**src/rtl/motor_pkg.sv**
```systemverilog
// Shared types and constants for the stepper move controller.
package motor_pkg;

    typedef enum logic [1:0] {
        S_IDLE = 2'd0,
        S_RUN  = 2'd1,
        S_HOLD = 2'd2
    } state_t;

    // One-hot coil patterns, phase A first in the forward direction.
    localparam logic [3:0] FASE_A   = 4'b1000;
    localparam logic [3:0] FASE_B   = 4'b0100;
    localparam logic [3:0] FASE_C   = 4'b0010;
    localparam logic [3:0] FASE_D   = 4'b0001;
    localparam logic [3:0] COIL_OFF = 4'b0000;

    // Phase index to coil pattern.
    function automatic logic [3:0] idx_to_coil(input logic [1:0] idx);
        logic [3:0] pattern;
        case (idx)
            2'd0:    pattern = FASE_A;
            2'd1:    pattern = FASE_B;
            2'd2:    pattern = FASE_C;
            default: pattern = FASE_D;
        endcase
        return pattern;
    endfunction

endpackage

```
**src/rtl/fase_motor.sv**
```systemverilog
// Phase sequencer: keeps the 2-bit phase index across moves and decodes
// the coil drive from it. Coils are dark whenever energize is low.
module fase_motor
    import motor_pkg::*;
(
    input  logic       clk,
    input  logic       rst,
    input  logic       step,
    input  logic       dir,
    input  logic       energize,
    output logic [1:0] idx,
    output logic [3:0] coil
);

    // Advance or retreat one phase per step strobe, wrapping mod 4.
    always_ff @(posedge clk or negedge rst) begin
        if (!rst) begin
            idx <= 2'd0;
        end else if (step) begin
            idx <= dir ? (idx + 2'd1) : (idx - 2'd1);
        end
    end

    // Coil drive decoded only from registers (index and energize flag).
    assign coil = energize ? idx_to_coil(idx) : COIL_OFF;

endmodule

```
**src/rtl/controlador_motor.sv**
```systemverilog
// Move controller for a 4-coil unipolar stepper.
// Handshake: a command transfers on a rising edge where cmd_valid and
// cmd_ready are both high; cmd_ready is high only in IDLE, and cmd_* are
// ignored at all other times.
module controlador_motor
    import motor_pkg::*;
#(
    parameter int CNT_W    = 16,
    parameter int DIV_W    = 16,
    parameter int HOLD_CYC = 4
) (
    input  logic             clk,
    input  logic             rst,
    input  logic             cmd_valid,
    output logic             cmd_ready,
    input  logic             cmd_dir,
    input  logic [CNT_W-1:0] cmd_steps,
    input  logic [DIV_W-1:0] cmd_period,
    input  logic             abort,
    output logic             busy,
    output logic             done,
    output logic             aborted,
    output logic [CNT_W-1:0] steps_left,
    output logic [3:0]       coil,
    output state_t           dbg_state
);

    localparam int HOLD_W = (HOLD_CYC > 1) ? $clog2(HOLD_CYC) : 1;

    state_t             state;
    logic               dir_q;
    logic [DIV_W-1:0]   period_m1;
    logic [DIV_W-1:0]   timer;
    logic [HOLD_W-1:0]  hold_cnt;
    logic [DIV_W-1:0]   period_eff;
    logic               strobe;
    logic               energize;
    logic [1:0]         idx;

    // A zero period behaves as one cycle per step.
    assign period_eff = (cmd_period == '0) ? DIV_W'(1) : cmd_period;

    // Step strobe fires when the timer expires in RUN; an abort in the
    // same cycle swallows it so the phase does not move.
    assign strobe   = (state == S_RUN) && (timer == '0) && !abort;
    assign energize = (state != S_IDLE);

    assign cmd_ready = (state == S_IDLE);
    assign busy      = (state != S_IDLE);
    assign dbg_state = state;

    // Move FSM with period timer, step counter and hold counter.
    always_ff @(posedge clk or negedge rst) begin
        if (!rst) begin
            state      <= S_IDLE;
            dir_q      <= 1'b0;
            period_m1  <= '0;
            timer      <= '0;
            steps_left <= '0;
            hold_cnt   <= '0;
            done       <= 1'b0;
            aborted    <= 1'b0;
        end else begin
            done    <= 1'b0;
            aborted <= 1'b0;
            case (state)
                S_IDLE: begin
                    if (cmd_valid) begin
                        dir_q      <= cmd_dir;
                        period_m1  <= period_eff - DIV_W'(1);
                        timer      <= period_eff - DIV_W'(1);
                        steps_left <= cmd_steps;
                        if (cmd_steps == '0) begin
                            done <= 1'b1;
                        end else begin
                            state <= S_RUN;
                        end
                    end
                end
                S_RUN: begin
                    if (abort) begin
                        state   <= S_IDLE;
                        done    <= 1'b1;
                        aborted <= 1'b1;
                    end else if (timer == '0) begin
                        timer      <= period_m1;
                        steps_left <= steps_left - CNT_W'(1);
                        if (steps_left == CNT_W'(1)) begin
                            state    <= S_HOLD;
                            hold_cnt <= HOLD_W'(HOLD_CYC - 1);
                        end
                    end else begin
                        timer <= timer - DIV_W'(1);
                    end
                end
                S_HOLD: begin
                    if (abort) begin
                        state   <= S_IDLE;
                        done    <= 1'b1;
                        aborted <= 1'b1;
                    end else if (hold_cnt == '0) begin
                        state <= S_IDLE;
                        done  <= 1'b1;
                    end else begin
                        hold_cnt <= hold_cnt - HOLD_W'(1);
                    end
                end
                default: state <= S_IDLE;
            endcase
        end
    end

    fase_motor u_fase (
        .clk      (clk),
        .rst      (rst),
        .step     (strobe),
        .dir      (dir_q),
        .energize (energize),
        .idx      (idx),
        .coil     (coil)
    );

endmodule

```
**config.mk**
```make
export PLATFORM = ihp-sg13g2
export DESIGN_NAME = controlador_motor
export DESIGN_NICKNAME = d
export VERILOG_FILES = /design/src/rtl/motor_pkg.sv /design/src/rtl/fase_motor.sv /design/src/rtl/controlador_motor.sv
export SDC_FILE = /design/constraint.sdc
export NUM_CORES = 1
export LEC_CHECK = 0
export BUFFER_PORTS_ARGS = -buffer_cell sg13g2_buf_2
export CORE_UTILIZATION = 50
export CTS_BUF_LIST = sg13g2_buf_2
export DETAILED_ROUTE_END_ITERATION = 6
export HOLD_SLACK_MARGIN = 0.12
export PLACE_DENSITY = 0.84
export SYNTH_ARGS = -nofsm -noshare
export SYNTH_HDL_FRONTEND = slang
export SYNTH_SLANG_ARGS = --single-unit
```
**constraint.sdc**
```tcl
create_clock -name clk -period 1.25 [get_ports clk]
set_input_delay 0.25 -clock clk [delete_from_list [all_inputs] [get_ports clk]]
set_output_delay 0.25 -clock clk [all_outputs]
set_load 0.01 [all_outputs]
```
==> flow_summary.json, run 1 <==
{
  "root_buffer": "buf_2",
  "remaining_drc_errors": 0,
  "rows": 30,
  "vias_per_cell": 6.57,
  "grt_pass1_vias": 4079,
  "die_area_um2": 22800,
  "drtPass1Iterations": 4,
  "synth_ff_type": "dfrbpq_1",
  "rsz0062_at_grt": "true",
  "globalRoute.totalOverflow": 0,
  "io_pins": 63,
  "p_leak_nw": 336,
  "max_slew.worst_pin.slew_ns": 0.271,
  "power.share.sequential": 0.588,
  "skew_ns": 0.0125,
  "grt_max_degree": 17,
  "ir_worst_vdd_mv": 6.89,
  "netlist_instances": 470,
  "totalWireLength_um": 16500,
  "p_total_mw": 5.76,
  "setup_viol": 5,
  "hold_class": "in2reg",
  "min_period_ns": 1.29,
  "wl_per_cell_um": 25.3,
  "yosysTopAreaCellShare": 0.415,
  "p_int_mw": 4.10,
  "power_switching_mw": 1.65,
  "synth_top_cell_by_area": "dfrbpq_1",
  "clockPowerShare": 0.125,
  "p_per_area_nw_per_um2": 671,
  "slew_viol_final": 0,
  "place_inst": 607,
  "timing.hold.ws_ns": 0.175,
  "place_area_um2": 7920,
  "path_clk_slew_ns": 0.06,
  "fin_area_um2": 8580,
  "end_kind": "flip-flop",
  "place.port_buffers": 62,
  "violations": "max-fanout violations, negative setup slack",
  "worstPathMaxFanout": 4,
  "die_x_um": 151,
  "critPathKind": "reg2reg",
  "grt_util_metal4": 0.00914,
  "maxCapViolCount": 0,
  "fillCellCount": 651,
  "clock_latency_ns": 0.33,
  "fin_cells": 653,
  "taps": 0,
  "fin_crit_sh": 1.04,
  "track_usage": 0.0955,
  "cp-start-kind": "flip-flop",
  "drv_fanout": 1,
  "via_count": 4290,
  "arrival_ns": 1.52,
  "drive_above_1_share": 0.250,
  "max_slew_margin": 0.892,
  "cts_made_buffers": 17,
  "synth.distinct_cells": 34,
  "syn-num-nets": 507,
  "setup_ws_ns": -0.0448,
  "final_common_cell": "buf_2",
  "nNetsFinal": 685,
  "avgSynthCellArea_um2": 14.3,
  "comb_power_share": 0.287,
  "clock.fmax_ghz": 0.772,
  "final_cell_mix": "102 x buf_2, 93 x buf_1, 48 x dfrbpq_1, 45 x o21ai_1, 42 x inv_1",
  "synth_area_leaders": "dfrbpq_1 42%, o21ai_1 6.1%, nand3_1 5.1%",
  "grt_pass1_wl_um": 24900,
  "synth-seq-area-share": 0.415,
  "synthToLayoutAreaGrowth_pct": 27.5,
  "finalHoldViolCount": 0,
  "grt_use_metal2": 0.241,
  "antenna_found_initial": 0,
  "dp_hpwl_um": 12500,
  "clock-sinks": 57,
  "use_metal3": 0.143,
  "initial_utilization": 0.513,
  "drt_iter0_drc": 312,
  "busiest_layer": "Metal2",
  "htree_levels": 4,
  "ant_nets": 0,
  "core_um2": 13100,
  "yosysWarnings": 1,
  "swShare": 0.287,
  "place_ws_ns": -0.0974,
  "status": "finished with violations",
  "syn_area_um2": 6730,
  "critPathRequiredTime_ns": 1.47,
  "clk_path_buf_depth": 2,
  "place_congestion": 0.525,
  "antennaDiodeCount": 0,
  "ys_ff_latch": 57,
  "cts_tree": "done",
  "dieHeight_um": 151
}
-- per-layer routing --
layer,part of all wire,vias up,wire [um]
Metal5,0.0016,-,26
Metal2,0.48,1946,8000
Metal3,0.43,252,7080
Metal1,-,2087,-
Metal4,0.085,5,1400
-- power by group through the flow --
stage / sequential (mW) / combinational [mW] / clock, mW
2_1_floorplan: 3.39 / 0.808 / 0
3_3_place_gp: 3.35 / 1.45 / 0
3_5_place_dp: 3.37 / 1.50 / 0
4_1_cts: 3.36 / 1.53 / 0.726
5_1_grt: 3.42 / 1.80 / 0.822
6_report: 3.39 / 1.65 / 0.720
-- critical path, stage by stage (launching register included) --
cell and delay [ns]:
dfrbpq_2 0.20, nor4_2 0.17, buf_1 0.12, and3_2 0.17, nand4_1 0.20, or4_1 0.23
and3_1 0.11
-- through the flow --
step | util | TNS, ns
after floorplan | - | -0.0308
after global placement | 0.603 | -0.369
after detailed placement | 0.603 | -1.26
after CTS | 0.625 | 0
after global routing | 0.654 | -1.13
final | 0.654 | -0.132
-- area by class of cell --
class | count | area (um2) | area share
clock buffer | 17 | 154 | 0.0180
clock inverter | 7 | 38.1 | 0.00444
inverter | 36 | 198 | 0.0230
multi-input combinational | 342 | 3620 | 0.421
sequential | 57 | 2810 | 0.327
timing repair buffer | 194 | 1770 | 0.206
-- path summary, 6_finish.rpt --
kind / startpoint / end / slack (ns) / cells after the start
setup / recovery: timer[7]$_DFFE_PN0P_ / steps_left[10]$_DFFE_PN0P_ / -0.04 / 6
hold / removal: cmd_steps[7] / steps_left[7]$_DFFE_PN0P_ / 0.17 / 3
setup reg to reg: timer[7]$_DFFE_PN0P_ / steps_left[10]$_DFFE_PN0P_ / -0.04 / 6
hold reg to reg: period_m1[8]$_DFFE_PN0P_ / period_m1[8]$_DFFE_PN0P_ / 0.30 / 2
max in group asynchronous: rst / period_m1[12]$_DFFE_PN0P_ / 0.74 / 3
min in group asynchronous: rst / timer[13]$_DFFE_PN0P_ / 0.20 / 1
-- what timing repair did --
item,4_1_cts,5_1_grt
setup buffers,5,15
setup endpoints to repair,36,40
hold buffers,1,2
endpoints found under the hold margin,1,2
pin swaps,7,30
resized for setup,8,35
-- state kept, by name, indices dropped and copies added, names as in the netlist --
| signal | count |
|---|---|
| steps_left | 16 |
| dbg_state | 2 |
| dir_q | 1 |
| done | 1 |
| timer | 16 |
| hold_cnt | 2 |
| aborted | 1 |
| u_fase.idx | 2 |
| period_m1 | 16 |
-- synth_stat cells, types with 5 or more instances --
master	n
a22oi_1	14
or2_1	5
nor4_1	19
nor4_2	5
nand3b_1	9
mux2_1	8
or3_1	7
dfrbpq_1	57
a21o_1	12
nand2_1	30
and2_1	7
inv_1	36
a21oi_1	33
nand4_1	15
nand2b_1	11
and3_1	7
nor3_1	22
o21ai_1	45
nor2_1	32
nand3_1	38
buf_1	28
-- cells by family (layout without fill, tap and decap cells) --
family | Yosys count | count (layout) | share of synthesized area
xor+xnor | 5 | 5 | 0.0108
flops | 57 | 57 | 0.415
buf+inv | 71 | 254 | 0.0752
simple gates | 220 | 220 | 0.316
compound gates | 109 | 109 | 0.161
mux | 8 | 8 | 0.0216
(Power assumes the default switching activity.)
==> inputs of run 2 (changes only) <==
Settings changed: BUFFER_PORTS_ARGS -buffer_cell sg13g2_buf_2 to unset, DONT_BUFFER_PORTS set to 1, PLACE_DENSITY 0.84 to 0.78.
==> run 2 against run 1 <==
  * Combinational power is 4% lower
  * The run still ends with max-fanout violations, negative setup slack unresolved
  * Critical path type unchanged
  * Routed wire length is 3.6% higher
  * Die area stayed put
==> flow_summary.json, run 2 (same netlist as run 1, synthesis figures left out) <==
{
  "root_buffer": "buf_2",
  "die_area_um2": 22800,
  "finalHoldViolCount": 0,
  "regArea_um2": 2810,
  "clock-sinks": 57,
  "max_slew_margin": 0.899,
  "synthToLayoutAreaGrowth_pct": 25.9,
  "critPathRequiredTime_ns": 1.45,
  "io_pins": 63,
  "dp_hpwl_um": 11900,
  "rows": 30,
  "nNetsFinal": 641,
  "worstPathMaxFanout": 4,
  "reg2reg_slack_ns": -0.03,
  "hold_class": "in2reg",
  "grt_max_degree": 58,
  "violations": "max-fanout violations, negative setup slack",
  "wl_per_cell_um": 28.1,
  "remaining_drc_errors": 0,
  "final_common_cell": "buf_1",
  "place.port_buffers": 0,
  "reg2reg_from": "steps_left[3]$_DFFE_PN0P_",
  "skew_ns": 0.0166,
  "status": "finished with violations",
  "ant_nets": 0,
  "drive_above_1_share": 0.156,
  "path_depth": 7,
  "critPathKind": "reg2reg",
  "reg.largest.list": "period_m1: 16 flops, steps_left: 16 flops, timer: 16 flops",
  "rsz0062_at_grt": "true",
  "antenna_found_initial": 0,
  "ir_worst_vdd_mv": 10.8,
  "setup_ws_ns": -0.0284,
  "crit_chain": "nor4_2 -> buf_2 -> nand4_1 -> nor4_2 -> buf_2 -> nand2_2 -> o21ai_1",
  "track_usage": 0.0946,
  "cts_tree": "done",
  "fin_crit_sh": 1.02,
  "antennaDiodeCount": 0,
  "cp_slowest_stage_delay_ns": 0.21,
  "r2r_cells": 7,
  "grt_pass1_vias": 3824,
  "power_switching_mw": 1.63,
  "p_total_mw": 5.68,
  "drv_fanout": 2,
  "drt_iter0_drc": 380,
  "initial_utilization": 0.513,
  "drtPass1Iterations": 4,
  "slew_viol_final": 0,
  "maxCapViolCount": 0,
  "clock_latency_ns": 0.33,
  "taps": 0,
  "dieHeight_um": 151,
  "grt_pass1_wl_um": 24200,
  "clk_path_buf_depth": 2,
  "final_cell_mix": "78 x buf_1, 50 x dfrbpq_1, 45 x o21ai_1, 42 x inv_1",
  "power.share.sequential": 0.593,
  "path_buf_inv": 2,
  "busiest_layer": "Metal2",
  "core_um2": 13100,
  "grt_util_metal4": 0.00447,
  "arrival_ns": 1.47,
  "clockPowerShare": 0.128,
  "globalRoute.totalOverflow": 0,
  "p_per_area_nw_per_um2": 670,
  "max_slew.worst_pin.slew_ns": 0.252,
  "fillCellCount": 662,
  "die_x_um": 151,
  "min_period_ns": 1.28,
  "p_leak_nw": 344,
  "totalWireLength_um": 17100,
  "grt_use_metal2": 0.237,
  "cp-start-kind": "flip-flop",
  "slowest_stage": "dfrbpq_2",
  "place_ws_ns": -0.154,
  "multiInputGateArea_um2": 3600,
  "cp-startpoint": "steps_left[3]$_DFFE_PN0P_",
  "r2r_end": "dbg_state[1]$_DFFE_PN0P_",
  "swShare": 0.287,
  "via_count": 4193,
  "p_int_mw": 4.05,
  "place_congestion": 0.540,
  "htree_levels": 4,
  "comb_power_share": 0.279,
  "clock.fmax_ghz": 0.782,
  "critPathTopFamily": "simple AND/OR/NAND/NOR gates",
  "use_metal3": 0.148,
  "endpoint": "dbg_state[1]$_DFFE_PN0P_",
  "vias_per_cell": 6.89,
  "end_kind": "flip-flop",
  "setup_viol": 9,
  "path_clk_slew_ns": 0.06,
  "cts_made_buffers": 17
}
==> run 2: tightest hold or removal path, delay by kind of cell <==
family	cells	cell delay, ns
and+or+nand+nor	1	0.06
buffers and inverters	1	0.04
AOI/OAI and AO/OA	2	0.09
==> run 2: worst min path at each step <==
stage,from,end,slack [ns],cells past startpoint
floorplan,period_m1[7]$_DFFE_PN0P_,period_m1[7]$_DFFE_PN0P_,0.26,2
global placement,period_m1[8]$_DFFE_PN0P_,period_m1[8]$_DFFE_PN0P_,0.27,2
detailed placement,period_m1[8]$_DFFE_PN0P_,period_m1[8]$_DFFE_PN0P_,0.28,2
CTS,rst,steps_left[3]$_DFFE_PN0P_,0.02,0
global route,cmd_steps[5],steps_left[5]$_DFFE_PN0P_,0.13,4
finish,cmd_period[14],period_m1[14]$_DFFE_PN0P_,0.17,4
==> run 2: timing repair <==
action / in CTS / in global routing
hold buffers: 15 / 24
cloned: 0 / 0
endpoints found under the hold margin: 75 / 70
setup buffers: 6 / 12
setup endpoints to repair: 37 / 35
resized for setup: 14 / 30
pin swaps: 8 / 23
==> run 2: layer usage <==
| layer | part of all wire | wire length, um |
|---|---|---|
| Metal5 | 0.00047 | 8 |
| Metal4 | 0.088 | 1500 |
| Metal3 | 0.42 | 7260 |
| Metal2 | 0.49 | 8330 |
==> run 2: through the flow <==
stage                     utilization  hold WS [ns]  area, um2   TNS, ns  std cells
after floorplan                     -         0.261       6850   -0.0308        470
after global placement          0.551         0.275       7230   -0.0782        529
after detailed placement        0.551         0.284       7230     -2.68        529
after CTS                       0.593        0.0197       7780  -0.00963        574
after global routing            0.646         0.135       8470     -1.40        609
final                           0.646         0.170       8470    -0.137        609
==> run 2: cell type report <==
class	count	area share
clock buffer	17	0.0182
sequential	57	0.331
inverter	36	0.0234
timing repair buffer	150	0.198
multi-input combinational	342	0.425
clock inverter	7	0.00450
==> run 2: power by group through the flow <==
| stage | clock network [mW] | logic [mW] | registers, mW |
|---|---|---|---|
| 3_3_place_gp | 0 | 1.28 | 3.34 |
| 5_1_grt | 0.809 | 1.74 | 3.40 |
| 4_1_cts | 0.731 | 1.40 | 3.34 |
| 3_5_place_dp | 0 | 1.33 | 3.36 |
| 2_1_floorplan | 0 | 0.808 | 3.39 |
| 6_report | 0.726 | 1.58 | 3.37 |
==> inputs of run 3 (changes only) <==
--- a/constraint.sdc
+++ b/constraint.sdc
@@ -3,2 +3,2 @@
 set_output_delay 0.25 -clock clk [all_outputs]
-set_load 0.01 [all_outputs]
+set_load 0.02 [all_outputs]
==> run 3 against run 2 <==
  * The run still ends with max-fanout violations, negative setup slack unresolved
  * Non-clock buffer count rose by 5
  * Clock power rose by 0.8%
  * Via count rose by 1.5%
  * First-iteration DRC count fell by 20%
  * Die area did not move
  * Clock-buffer cell count did not move
  * Worst setup slack got worse by 0.099 ns
  * Final area rose by 0.13%
  * Power rose by 1.3%
  * Largest power group unchanged
==> flow_summary.json, run 3 (same netlist as run 1, synthesis figures left out) <==
{
  "die_area_um2": 22800,
  "cts_tree": "done",
  "p_int_mw": 4.04,
  "synthToLayoutAreaGrowth_pct": 26.1,
  "path_clk_slew_ns": 0.06,
  "max_slew.worst_pin.slew_ns": 0.381,
  "critPathRequiredTime_ns": 1.46,
  "drv_fanout": 3,
  "drt_iter0_drc": 303,
  "maxCapViolCount": 0,
  "drive_above_1_share": 0.151,
  "power_switching_mw": 1.72,
  "reg2reg_from": "steps_left[4]$_DFFE_PN0P_",
  "timing.hold.ws_ns": 0.170,
  "fillCellCount": 642,
  "ant_nets": 0,
  "clock_latency_ns": 0.33,
  "place_congestion": 0.508,
  "initial_utilization": 0.513,
  "cp-start-kind": "flip-flop",
  "vias_per_cell": 6.93,
  "reg.largest.list": "period_m1: 16 flops, steps_left: 16 flops, timer: 16 flops",
  "place_ws_ns": -0.0982,
  "final_cell_mix": "88 x buf_1, 53 x dfrbpq_1, 45 x o21ai_1, 42 x inv_1, 38 x nand3_1",
  "die_x_um": 151,
  "ir_worst_vdd_mv": 8.53,
  "clockPowerShare": 0.127,
  "critPathKind": "reg2reg",
  "globalRoute.totalOverflow": 0,
  "swShare": 0.298,
  "dp_hpwl_um": 12000,
  "remaining_drc_errors": 0,
  "hold_class": "in2reg",
  "min_from": "cmd_steps[0]",
  "taps": 0,
  "slew_viol_final": 0,
  "violations": "max-fanout violations, negative setup slack",
  "max_slew_margin": 0.848,
  "wl_per_cell_um": 27.9,
  "grt_pass1_wl_um": 24500,
  "place.port_buffers": 0,
  "grt_max_degree": 58,
  "power.share.sequential": 0.582,
  "multiInputGateArea_um2": 3610,
  "comb_power_share": 0.290,
  "min_period_ns": 1.38,
  "worstPathMaxFanout": 4,
  "via_count": 4255,
  "root_buffer": "buf_2",
  "status": "finished with violations",
  "p_leak_nw": 346,
  "clk_path_buf_depth": 2,
  "fin_crit_sh": 1.10,
  "reg2reg_slack_ns": -0.13,
  "setup_viol": 6,
  "r2r_end": "steps_left[15]$_DFFE_PN0P_",
  "regArea_um2": 2800,
  "hold_end": "steps_left[0]$_DFFE_PN0P_",
  "final_common_cell": "buf_1",
  "cts_made_buffers": 17,
  "antennaDiodeCount": 0,
  "clock-sinks": 57,
  "nNetsFinal": 646,
  "io_pins": 63,
  "drtPass1Iterations": 5,
  "arrival_ns": 1.59,
  "end_kind": "flip-flop",
  "htree_levels": 4,
  "p_per_area_nw_per_um2": 679,
  "rsz0062_at_grt": "true",
  "setup_ws_ns": -0.127,
  "core_um2": 13100,
  "antenna_found_initial": 0,
  "r2r_cells": 7,
  "skew_ns": 0.0179,
  "whs_path_depth": 3,
  "totalWireLength_um": 17200,
  "rows": 30,
  "grt_pass1_vias": 3833,
  "finalHoldViolCount": 0,
  "track_usage": 0.0957,
  "dieHeight_um": 151,
  "clock.fmax_ghz": 0.726
}
-- run 3: cell types whose count changed in the layout (fill, tap and decap cells not counted), moves of 2 or more --
cell and change:
and3_2 +2, dfrbpq_1 +3, dfrbpq_2 -3, buf_1 +10, and3_1 -2, dlygate4sd3_1 -3, nand2_1 -2, nand2_2 +2
buf_4 -2
-- run 3: worst max-delay path, cell delays in order, from the launching register on --
cell,delay (ns)
dfrbpq_1,0.21
nor4_2,0.27
nand2_2,0.15
nor4_2,0.19
buf_2,0.15
buf_1,0.09
a221oi_1,0.10
nor2b_1,0.11
-- run 3: area by class of cell --
class,instances,share of cell area
clock buffer,17,0.0182
clock inverter,7,0.00449
inverter,36,0.0233
multi-input combinational,342,0.425
sequential,57,0.330
timing repair buffer,155,0.199
-- run 3: routing by layer --
metal / routed length, um / GRT usage / part of all wire / up-vias
Metal1: - / - / - / 2002
Metal2: 8280 / 0.236 / 0.48 / 1976
Metal3: 7400 / 0.153 / 0.43 / 272
Metal4: 1450 / 0.00365 / 0.085 / 5
Metal5: 31 / 0 / 0.0018 / -
-- run 3: worst max path at each step --
stage / startpoint / to / slack, ns / cells past startpoint
2_1_floorplan: timer[9]$_DFFE_PN0P_ / steps_left[10]$_DFFE_PN0P_ / -0.03 / 7
3_3_place_gp: timer[3]$_DFFE_PN0P_ / timer[1]$_DFFE_PN0P_ / -0.06 / 7
3_5_place_dp: timer[3]$_DFFE_PN0P_ / timer[1]$_DFFE_PN0P_ / -0.1 / 7
4_1_cts: steps_left[3]$_DFFE_PN0P_ / steps_left[10]$_DFFE_PN0P_ / 0.004 / 6
5_1_grt: timer[9]$_DFFE_PN0P_ / steps_left[15]$_DFFE_PN0P_ / -0.15 / 8
6_report: steps_left[4]$_DFFE_PN0P_ / steps_left[15]$_DFFE_PN0P_ / -0.13 / 7
-- run 3: metrics by stage --
stage / area [um2] / utilization / TNS [ns] / instances / power, mW
CTS: 7880 / 0.601 / 0 / 585 / 5.56
finish: 8480 / 0.646 / -0.226 / 614 / 5.75
floorplan: 6850 / - / -0.0453 / 470 / 4.29
detailed placement: 7260 / 0.554 / -0.732 / 536 / 4.78
global placement: 7260 / 0.554 / -0.109 / 536 / 4.71
global route: 8480 / 0.646 / -1.56 / 614 / 6.02
-- run 3: repair_timing --
item	CTS	global route
pin swaps	3	27
gates resized for setup	15	33
hold buffers	18	18
setup buffers	7	12
setup endpoints to repair	33	39
hold endpoints to repair	74	60
-- run 3: power groups by stage --
stage          combinational (mW)  clock (mW)  sequential (mW)
3_3_place_gp                 1.37           0             3.34
4_1_cts                      1.49       0.739             3.33
3_5_place_dp                 1.42           0             3.36
5_1_grt                      1.81       0.825             3.39
6_report                     1.67       0.732             3.35
2_1_floorplan               0.817           0             3.47
